`src/rtl/muxn_pkg.sv`:
```
// Shared defaults and the channel-index width helper for the round-robin
// N-channel valid/ready multiplexer (muxn_rr).
package muxn_pkg;

    localparam int MUXN_NUM_CH_DEF     = 4;
    localparam int MUXN_DATA_WIDTH_DEF = 8;

    // A single channel still needs a 1-bit index so ports never collapse to zero width.
    function automatic int calc_ch_w(input int num_ch);
        int w_s;
        if (num_ch <= 1) begin
            w_s = 1;
        end else begin
            w_s = $clog2(num_ch);
        end
        return w_s;
    endfunction

endpackage

```
`src/rtl/muxn_rr_arbiter.sv`:
```
// Combinational circular priority search: picks the valid channel closest
// to ptr going upward with wrap, returning a one-hot grant and its index.
module muxn_rr_arbiter
    import muxn_pkg::*;
#(
    parameter int NUM_CH = MUXN_NUM_CH_DEF,
    parameter int CH_W   = calc_ch_w(NUM_CH)
) (
    input  logic [NUM_CH-1:0] valid_in,
    input  logic [CH_W-1:0]   ptr,
    input  logic              enable,
    output logic [NUM_CH-1:0] grant,
    output logic [CH_W-1:0]   grant_idx,
    output logic              grant_vld
);

    logic [CH_W:0]   dist_s;
    logic [CH_W:0]   best_s;
    logic [CH_W-1:0] idx_s;
    logic            found_s;

    // Distance from ptr measured modulo NUM_CH; smallest distance among valid channels wins.
    always_comb begin
        dist_s  = '0;
        best_s  = '0;
        idx_s   = '0;
        found_s = 1'b0;
        for (int i = 0; i < NUM_CH; i++) begin
            if ((CH_W+1)'(i) >= {1'b0, ptr}) begin
                dist_s = (CH_W+1)'(i) - {1'b0, ptr};
            end else begin
                dist_s = (CH_W+1)'(i) + (CH_W+1)'(NUM_CH) - {1'b0, ptr};
            end
            if (valid_in[i] && (!found_s || (dist_s < best_s))) begin
                found_s = 1'b1;
                best_s  = dist_s;
                idx_s   = CH_W'(i);
            end else begin
                found_s = found_s;
                best_s  = best_s;
                idx_s   = idx_s;
            end
        end
    end

    // One-hot expansion of the winner, suppressed when the output stage cannot load.
    always_comb begin
        grant_vld = found_s && enable;
        grant_idx = idx_s;
        grant     = '0;
        for (int i = 0; i < NUM_CH; i++) begin
            grant[i] = grant_vld && (idx_s == CH_W'(i));
        end
    end

endmodule

```
`src/rtl/muxn_rr.sv`:
```
// Round-robin N:1 valid/ready multiplexer with a registered output stage.
// Define MUXN_CH_ID_EN to add the ch_out source-channel port and register.
module muxn_rr
    import muxn_pkg::*;
#(
    parameter int NUM_CH     = MUXN_NUM_CH_DEF,
    parameter int DATA_WIDTH = MUXN_DATA_WIDTH_DEF,
    parameter int CH_W       = calc_ch_w(NUM_CH)
) (
    input  logic                         clk,
    input  logic                         reset,
    input  logic [NUM_CH-1:0]            valid_in,
    input  logic [NUM_CH*DATA_WIDTH-1:0] data_in,
    output logic [NUM_CH-1:0]            pop_in,
    input  logic                         ready_out,
    output logic                         valid_out,
    output logic [DATA_WIDTH-1:0]        data_out
`ifdef MUXN_CH_ID_EN
    ,
    output logic [CH_W-1:0]              ch_out
`endif
);

    logic                  load_s;
    logic                  arb_en_s;
    logic [NUM_CH-1:0]     grant_s;
    logic [CH_W-1:0]       grant_idx_s;
    logic                  grant_vld_s;
    logic [DATA_WIDTH-1:0] sel_data_s;
    logic [CH_W-1:0]       ptr_nxt_s;
    logic [CH_W-1:0]       ptr_r;

    // Load when the output register is empty or its word leaves this cycle; never pop during reset.
    assign load_s   = !valid_out || ready_out;
    assign arb_en_s = load_s && !reset;
    assign pop_in   = grant_s;

    muxn_rr_arbiter #(
        .NUM_CH (NUM_CH),
        .CH_W   (CH_W)
    ) u_arbiter (
        .valid_in  (valid_in),
        .ptr       (ptr_r),
        .enable    (arb_en_s),
        .grant     (grant_s),
        .grant_idx (grant_idx_s),
        .grant_vld (grant_vld_s)
    );

    // Select the granted word with the one-hot grant so pop_in has no path from data_in.
    always_comb begin
        sel_data_s = '0;
        for (int i = 0; i < NUM_CH; i++) begin
            if (grant_s[i]) begin
                sel_data_s = data_in[i*DATA_WIDTH +: DATA_WIDTH];
            end else begin
                sel_data_s = sel_data_s;
            end
        end
    end

    // Pointer moves just past the winner, wrapping explicitly for non-power-of-two NUM_CH.
    always_comb begin
        if (grant_idx_s == CH_W'(NUM_CH - 1)) begin
            ptr_nxt_s = '0;
        end else begin
            ptr_nxt_s = grant_idx_s + CH_W'(1);
        end
    end

    // Output stage and round-robin pointer.
    always_ff @(posedge clk or posedge reset) begin
        if (reset) begin
            valid_out <= 1'b0;
            data_out  <= '0;
            ptr_r     <= '0;
        end else if (load_s) begin
            if (grant_vld_s) begin
                valid_out <= 1'b1;
                data_out  <= sel_data_s;
                ptr_r     <= ptr_nxt_s;
            end else begin
                valid_out <= 1'b0;
            end
        end
    end

`ifdef MUXN_CH_ID_EN
    // Source channel tag travels with the word it describes.
    always_ff @(posedge clk or posedge reset) begin
        if (reset) begin
            ch_out <= '0;
        end else if (load_s && grant_vld_s) begin
            ch_out <= grant_idx_s;
        end
    end
`endif

endmodule

```
`config.mk`:
```
export PLATFORM = ihp-sg13g2
export DESIGN_NAME = muxn_rr
export DESIGN_NICKNAME = d
export VERILOG_FILES = /design/src/rtl/muxn_pkg.sv /design/src/rtl/muxn_rr_arbiter.sv /design/src/rtl/muxn_rr.sv
export SDC_FILE = /design/constraint.sdc
export NUM_CORES = 1
export LEC_CHECK = 0
export ABC_AREA = 1
export BUFFER_PORTS_ARGS = -buffer_cell sg13g2_buf_2
export CORE_AREA = 22 22 85 88
export CTS_CLUSTER_SIZE = 6
export DETAILED_ROUTE_END_ITERATION = 7
export DIE_AREA = 0 0 107 110
export PLACE_DENSITY_LB_ADDON = 0.3
export SLEW_MARGIN = 20
export SYNTH_ARGS = -nofsm -noshare
export SYNTH_HDL_FRONTEND = slang
export SYNTH_SLANG_ARGS = --single-unit
```
`constraint.sdc`:
```
create_clock -name clk -period 2.5 [get_ports clk]
set_input_delay 0.5 -clock clk [delete_from_list [all_inputs] [get_ports clk]]
set_output_delay 0.5 -clock clk [all_outputs]
set_load 0.1 [all_outputs]
```
==> results of run 1 <==
## path summary, 6_finish.rpt
path / from / to / slack (ns) / depth (start not counted)
worst min register to register: valid_out / valid_out / 0.33 / 2
min in group asynchronous: reset / data_out[2] / 0.61 / 2
max in group asynchronous: reset / ptr_r[0] / 1.61 / 3
worst min-delay path: valid_out / valid_out / 0.33 / 2
worst max-delay path: valid_in[0] / pop_in[1] / 0.43 / 11
worst max register to register: ptr_r[1] / data_out[2] / 0.86 / 14
## cell type report
type	count	area, um2
Fill cell	267	2000
Timing Repair Buffer	58	586
Sequential cell	11	539
Inverter	13	72.6
Clock buffer	3	27.2
Clock inverter	1	5.44
Multi-Input combinational cell	95	807
## placed cells by master, fill, tap and decap left out, drive strengths merged
| master | count |
|---|---|
| nor2b | 27 |
| nor2 | 13 |
| nand3 | 11 |
| nand2 | 27 |
| inv | 14 |
| dfrbpq | 11 |
| buf | 61 |
| o21ai | 5 |
| a21oi | 12 |
## sequential cells by signal, indices dropped and copies added, names as in the netlist
| signal | count |
|---|---|
| data_out | 8 |
| ptr_r | 2 |
| valid_out | 1 |
## cell families after synthesis
logic type / share of synthesized area, %
buffers and inverters: 7.48
DFF: 37.0
AOI/OAI and AO/OA: 10.6
and+or+nand+nor: 44.9
## per-layer routing
layer	vias up	global-route usage, %	wire length [um]	part of all wire, %
Metal1	508	-	-	-
Metal2	373	12.0	2070	52
Metal3	15	8.44	1800	45
Metal4	0	0.123	89	2.2
Metal5	-	0	0	0
## worst reg2reg max path, stage by stage, from the launching register on
cell	delay [ns]
dfrbpq_1	0.24
inv_2	0.05
nand2_2	0.05
nand2_1	0.06
nand2_1	0.04
nand2_1	0.06
nand2_2	0.07
nand3_1	0.11
o21ai_1	0.30
nor2_1	0.11
nand3_1	0.08
buf_1	0.17
nor2b_1	0.07
nor2_1	0.06
nand3_1	0.07
## power by group through the flow
stage	clock, mW	sequential, mW	combinational [mW]
CTS	0.0656	0.341	0.422
detailed placement	0	0.346	0.421
global route	0.0723	0.345	0.446
floorplan	0	0.520	0.138
finish	0.0624	0.340	0.417
global placement	0	0.345	0.418
==> flow_summary.ini, run 1 <==
[outcome]
status = finished, final reports clean

[synth]
synth_most_common_cell = nor2b_1
ys_warn_count = 1
syn_inst = 122
synth_common_cells = nor2b_1, nand2_1, a21oi_1, inv_1, nor2_1
ys_seq_area_share_pct = 37.0
syn_area_mm2 = 0.00146
avgSynthCellArea_um2 = 11.9
netlist_top_cells_area = dfrbpq_1, nor2b_1, nand2_1
synth.top_cell.area_share_pct = 37.0
synth_cell_types = 13
synth_largest_area_cell = dfrbpq_1
ys.flop_type = dfrbpq_1
synth_nets = 161
ys_seq_elements = 11

[pwr]
peakVddDrop_uv = 4000
comb_power_share_pct = 50.9
power.share.clock_pct = 7.6
p_sw_share_pct = 44.0
power_uw = 820
seqPwrFrac_pct = 41.5
leakage_nw = 134
power-per-cell-area_mw_per_mm2 = 402
switching_power_uw = 361
power.internal_uw = 459

[clock_tree]
cts_setup_buffers = 0
cts_buffers = 3
ctsHtreeMaxLevel = 1
cts_sinks = 11
root_buffer = buf_2
ctsHoldBuffers = 0
cts_tree = done
cts_resized = 0
cts_max_path_buffers = 2
clk_pin_slew_worst_paths_ns = 0.06
clk-insertion-delay-late_ns = 0.17

[timing]
layout_min_cycle_time_ns = 2.07
fin_crit_sh_pct = 82.8
drv_fanout = 0
tns_ns = 0
hold_viol_final = 0
hold_ws_ns = 0.328
fmax_ghz = 0.483
fin_skew_ns = 0.00314
slew_headroom_pct = 87.2
worst_slack_ns = 0.431
rsz0062_at_grt = false
tightest_slew_ns = 0.321
finalSetupViolations = 0
slew_viol_final = 0

[run]
cap_violations = 0

[placement]
post_dp_cell_area_mm2 = 0.00200
routabilityCongestion = 0.576
post-dp-hpwl_um = 3520
dp_slack_ns = 0.449
placedCellCount = 177
portBuffers = 51

[worst_setup_path]
worst-setup-path-type = primary input to output port
end_kind = output port
crit_chain = buf_2 > nand2_1 > nand2_1 > nand2_1 > nand2_2 > nand3_1 > o21ai_1 > nor2_1 > nand3_1 > inv_1 > buf_16
crit_family = simple AND/OR/NAND/NOR gates
max_stage_delay_ns = 0.30
critPathMostFrequentCell = nand2_1
critPathRequiredTime_ns = 2.00
cp.buffers_inverters = 3
crit_arrival_ns = 1.57
cp_slowest_cell = o21ai_1
cp-start-kind = primary input
cp_max_fo = 7

[global_route]
grt_max_degree = 9
antenna_found_initial = 0
first_global_vias = 1035
grt_pass1_wl_um = 6320
grtUsageTotal_pct = 5.04
overflow = 0

[route]
ant_nets = 0
post-route-drc-count = 0
routed_wl_um = 3960
via_per_inst = 4.95
firstDrtPassIters = 4
vias = 896
drt-wirelength-per-cell_um = 21.9
drt-initial-drc-count = 77

[layout]
postLayoutCoreUtil_pct = 50.4
drive_gt1_share_pct = 33.1
syn_to_final_growth_pct = 40.0
finalNonFillerCells = 181
final_area_mm2 = 0.00204
diodes = 0
final_nets = 221

[floorplan]
initial_utilization_pct = 36.0
coreArea_mm2 = 0.00404
die_w_um = 107
nWellTaps = 0
die_area_mm2 = 0.0118
io_pins = 52
num_rows = 17
die_y_um = 110

[worst_hold_path]
hp-class = flop to flop
(Power assumes the default switching activity.)
==> inputs of run 2 (changes only) <==
clock period = 1.86 ns   (was 2.5 ns; I/O delays follow)
==> run 2 against run 1 <==
Effect of this change:
- setup slack worse by 0.32 ns
- sequential power up 34%
- sequential share of layout area down 1.3 points
- sequential cell count unchanged
- combinational power up 40%
- clock skew up 0.0062 ns
- first-iteration DRC count down 35%
- design area up 5.3%
- wire length up 3.2%
- non-clock buffer count up 7
- global-route usage up 0.090 points
- cell count up 3.9%
==> flow_summary.ini, run 2 (same netlist as run 1, synthesis figures left out) <==
[outcome]
status = finished, final reports clean

[clock_tree]
cts_sinks = 11
cts_max_path_buffers = 2
clk_pin_slew_worst_paths_ns = 0.07
ctsHtreeMaxLevel = 1
cts_tree = done
cts_buffers = 3
clk-insertion-delay-late_ns = 0.17
root_buffer = buf_2
ctsHoldBuffers = 0

[placement]
post_dp_cell_area_mm2 = 0.00206
portBuffers = 51
dp_slack_ns = 0.0952
routabilityCongestion = 0.578
post-dp-hpwl_um = 3560

[route]
drt-initial-drc-count = 50
post-route-drc-count = 0
firstDrtPassIters = 4
ant_nets = 0
routed_wl_um = 4090
drt-wirelength-per-cell_um = 21.7
via_per_inst = 4.85
vias = 912

[layout]
final_nets = 228
mostFrequentLayoutCell = buf_2
regMostFlops = data_out
largest_reg_flops = 8
final_area_mm2 = 0.00215
drive_gt1_share_pct = 34.0
layout_common_cells = buf_2, nor2b_1, nand2_1
reg_top3 = data_out (8), ptr_r (2), valid_out (1)
diodes = 0
syn_to_final_growth_pct = 47.5

[pwr]
power_mw = 1.13
leakage_nw = 131
comb_power_share_pct = 51.9
power-per-cell-area_mw_per_mm2 = 524
switching_power_uw = 492
power.share.clock_pct = 7.5
power.internal_uw = 633
seqPwrFrac_pct = 40.6
peakVddDrop_uv = 4140
p_sw_share_pct = 43.7

[worst_setup_path]
critPathRequiredTime_ns = 1.49
cp_max_fo = 6
cp-start-kind = flop
crit_arrival_ns = 1.38
worst-setup-path-type = flop to output port
end_kind = output port

[floorplan]
coreArea_mm2 = 0.00404
io_pins = 52
die_w_um = 107
die_y_um = 110
nWellTaps = 0
die_area_mm2 = 0.0118
initial_utilization_pct = 36.0
num_rows = 17

[global_route]
first_global_vias = 1014
grt_max_degree = 9
overflow = 0
grtUsageTotal_pct = 5.13
antenna_found_initial = 0
grt_pass1_wl_um = 6540

[timing]
fin_crit_sh_pct = 94.1
finalSetupViolations = 0
hold_ws_ns = 0.331
fin_skew_ns = 0.00929
tns_ns = 0
slew_viol_final = 0
slew_headroom_pct = 91.1
tightest_slew_ns = 0.223
layout_min_cycle_time_ns = 1.75
fmax_ghz = 0.571
hold_viol_final = 0
worst_slack_ns = 0.109
drv_fanout = 0

[worst_hold_path]
hp-class = flop to flop

[run]
cap_violations = 0
-- run 2: cell count changes in the layout (fill, tap and decap cells not counted) --
| cell | delta |
|---|---|
| inv_1 | -2 |
| buf_16 | +1 |
| buf_8 | +1 |
| dfrbpq_2 | +1 |
| inv_2 | +2 |
| buf_1 | +6 |
| buf_2 | -1 |
| dfrbpq_1 | -1 |
-- run 2: layout make-up --
type | count | area, um2
timing repair buffer | 65 | 689
clock buffer | 3 | 27.2
multi-input combinational | 95 | 807
clock inverter | 1 | 5.44
fill | 257 | 1890
sequential | 11 | 541
inverter | 13 | 76.2
-- run 2: power by group through the flow --
stage	Sequential, mW	Combinational (mW)	Clock (mW)
floorplan	0.698	0.185	0
global placement	0.462	0.568	0
detailed placement	0.464	0.574	0
CTS	0.458	0.576	0.0886
global route	0.466	0.620	0.0955
finish	0.457	0.584	0.0843
-- run 2: worst paths after layout --
path / start / endpoint / slack, ns / depth (start not counted)
worst min register to register: valid_out / valid_out / 0.33 / 2
max in group asynchronous: reset / ptr_r[0] / 0.99 / 4
worst max register to register: ptr_r[1] / data_out[5] / 0.30 / 15
worst max-delay path: ptr_r[1] / pop_in[2] / 0.11 / 13
min in group asynchronous: reset / data_out[4] / 0.62 / 3
worst min-delay path: valid_out / valid_out / 0.33 / 2
-- run 2: what timing repair did --
action,in CTS,in global routing
endpoints found under the setup margin,0,4
hold endpoints to repair,0,0
setup buffers,0,4
resized for setup,0,6
-- run 2: critical path, cell delays in order, from the launching register on --
cell and delay [ns]:
dfrbpq_2 0.22, inv_2 0.04, nand2_2 0.05, nand2_1 0.06, nand2_1 0.04, nand2_1 0.07, nand2_2 0.07, nand3_1 0.11
o21ai_1 0.18, buf_2 0.12, nor2_1 0.04, nand2_2 0.04, inv_1 0.07, buf_16 0.10
-- run 2: metal layers --
metal / up-vias / part of all wire (%) / wire [um] / GRT usage, %
Metal5: - / 0 / 0 / 0
Metal1: 522 / - / - / -
Metal2: 384 / 55 / 2230 / 12.3
Metal4: 0 / 0.66 / 27 / 0
Metal3: 6 / 45 / 1830 / 8.57
-- run 2: stage by stage --
step	util, %	cells
floorplan	-	122
global placement	51.1	180
detailed placement	51.1	180
CTS	51.9	184
global route	53.1	188
finish	53.1	188
==> inputs of run 3 (changes only) <==
GPL_ROUTABILITY_DRIVEN = 1   (was not set)
GPL_TIMING_DRIVEN = 0   (was not set)
clock period = 1.9 ns   (was 1.86 ns; I/O delays follow)
==> run 3 against run 2 <==
Effect of this change:
- die area is the same
- non-clock buffer count up 12
- sequential power decreased by 2%
- combinational power grew 9.1%
- global-route usage increased by 0.37 points
- sequential share of layout area down 2.1 points
- register-to-register slack gained 0.08 ns
- wire length is 12% higher
- largest cell class is now non-clock buffers
- largest power group unchanged
==> flow_summary.ini, run 3 (same netlist as run 1, synthesis figures left out) <==
[global_route]
grt_pass1_wl_um = 6890
antenna_found_initial = 0
first_global_vias = 1077
overflow = 0
grt_max_degree = 9
grtUsageTotal_pct = 5.50

[floorplan]
num_rows = 17
die_y_um = 110
die_w_um = 107
io_pins = 52
nWellTaps = 0
initial_utilization_pct = 36.0
coreArea_mm2 = 0.00404
die_area_mm2 = 0.0118

[timing]
fin_crit_sh_pct = 95.5
tightest_slew_ns = 0.227
rsz0062_at_grt = true
drv_fanout = 0
slew_viol_final = 0
fmax_ghz = 0.551
finalSetupViolations = 0
layout_min_cycle_time_ns = 1.81
fin_skew_ns = 0.00364
hold_viol_final = 0
slew_headroom_pct = 91.0

[placement]
routabilityCongestion = 0.583
post_dp_cell_area_mm2 = 0.00197
post-dp-hpwl_um = 3570
placedCellCount = 180
portBuffers = 51

[worst_setup_path]
critPathRequiredTime_ns = 1.52
rrSetupSlack_ns = 0.38
end_kind = output port
crit_arrival_ns = 1.43
cp_max_fo = 8
worst-setup-path-type = flop to output port
reg2reg_from = ptr_r[1]
startpoint = ptr_r[1]
cp-start-kind = flop

[route]
wl_metal3_um = 1960
drt-wirelength-per-cell_um = 22.8
post-route-drc-count = 0
routed_wl_um = 4560
drt-initial-drc-count = 54
ant_nets = 0
firstDrtPassIters = 4
wirelength_metal2_um = 2540
via_per_inst = 4.92
dr_wl_metal4_um = 63
vias = 983

[pwr]
power-per-cell-area_mw_per_mm2 = 496
leakage_nw = 120
peakVddDrop_uv = 5460

[clock_tree]
cts_tree = done
root_buffer = buf_2
clk-insertion-delay-late_ns = 0.17
cts_buffers = 3
clk_pin_slew_worst_paths_ns = 0.07
ctsHtreeMaxLevel = 1
cts_max_path_buffers = 2
ctsHoldBuffers = 0
cts_sinks = 11

[worst_hold_path]
hp-class = flop to flop
worstHoldStart = data_out[5]

[layout]
regMostFlops = data_out
drive_gt1_share_pct = 39.0
mostFrequentLayoutCell = buf_2
finalNonFillerCells = 200
final_nets = 240
reg_top3 = data_out (8), ptr_r (2), valid_out (1)
final_area_mm2 = 0.00235
largest_reg_flops = 8
diodes = 0
syn_to_final_growth_pct = 61.6
layout_common_cells = buf_2, nor2b_1, buf_1

[outcome]
status = finished, final reports clean

[run]
cap_violations = 0
[run 3: changes by cell type in the layout (fill, tap and decap cells not counted)]
cell	before	now
a21oi_1	12	11
a21oi_2	0	1
buf_1	13	20
buf_16	3	4
buf_4	0	4
dfrbpq_1	10	9
dfrbpq_2	1	2
inv_1	11	9
inv_8	0	2
nand2_1	23	18
nand2_2	4	9
[run 3: timing repair]
item	4_1_cts	5_1_grt
setup buffers	12	4
setup endpoints to repair	3	4
resized for setup	13	23
pin swaps	3	4
[run 3: stage by stage]
stage	power [mW]	utilization (%)	setup slack, ns	hold WS, ns	TNS, ns
2_1_floorplan	0.865	-	0.0914	0.299	0
3_3_place_gp	0.983	47.5	-0.108	0.306	-0.297
3_5_place_dp	0.997	48.7	-0.280	0.306	-0.692
4_1_cts	1.11	53.1	0.00331	0.336	0
5_1_grt	1.22	58.2	-0.0467	0.353	-0.104
6_report	1.17	58.2	0.0853	0.331	0
[run 3: worst max-delay path: stages, from the launching register on]
cell and delay (ns):
dfrbpq_2 0.20, inv_2 0.03, nand2_2 0.06, buf_1 0.07, inv_1 0.04, a21oi_1 0.09, inv_1 0.05, nand2_1 0.05
nand2_1 0.05, nor2b_1 0.04, nor2b_1 0.08, nand2_2 0.06, nand2_2 0.06, nand3_1 0.10, buf_4 0.12, buf_16 0.08
inv_8 0.03, buf_16 0.08
[run 3: power by group]
part	switching, mW	internal (mW)	total (mW)
sequential	0.0272	0.421	0.448
combinational	0.432	0.205	0.637
clock	0.0485	0.0332	0.0817
[run 3: cell type report]
type | count | area (um2)
fillers | 257 | 1690
repair buffers | 74 | 807
multi-input cells | 95 | 831
clock buffers | 3 | 27.2
flip-flops and latches | 11 | 543
plain buffers | 3 | 36.3
inverters | 13 | 102
clock inverters | 1 | 5.44
[run 3: layer usage]
layer   part of all wire (%)  GRT usage, %  vias to the layer above
Metal1                     -             -                      548
Metal2                    56          13.7                      420
Metal5                     0             0                        -
Metal3                    43          8.79                       15
Metal4                   1.4        0.0408                        0
[run 3: final timing paths]
kind | endpoint | cells past startpoint
setup / recovery | pop_in[0] | 17
hold / removal | data_out[5] | 2
setup reg to reg | data_out[5] | 17
hold reg to reg | data_out[5] | 2
max in group asynchronous | data_out[2] | 3
min in group asynchronous | ptr_r[1] | 3
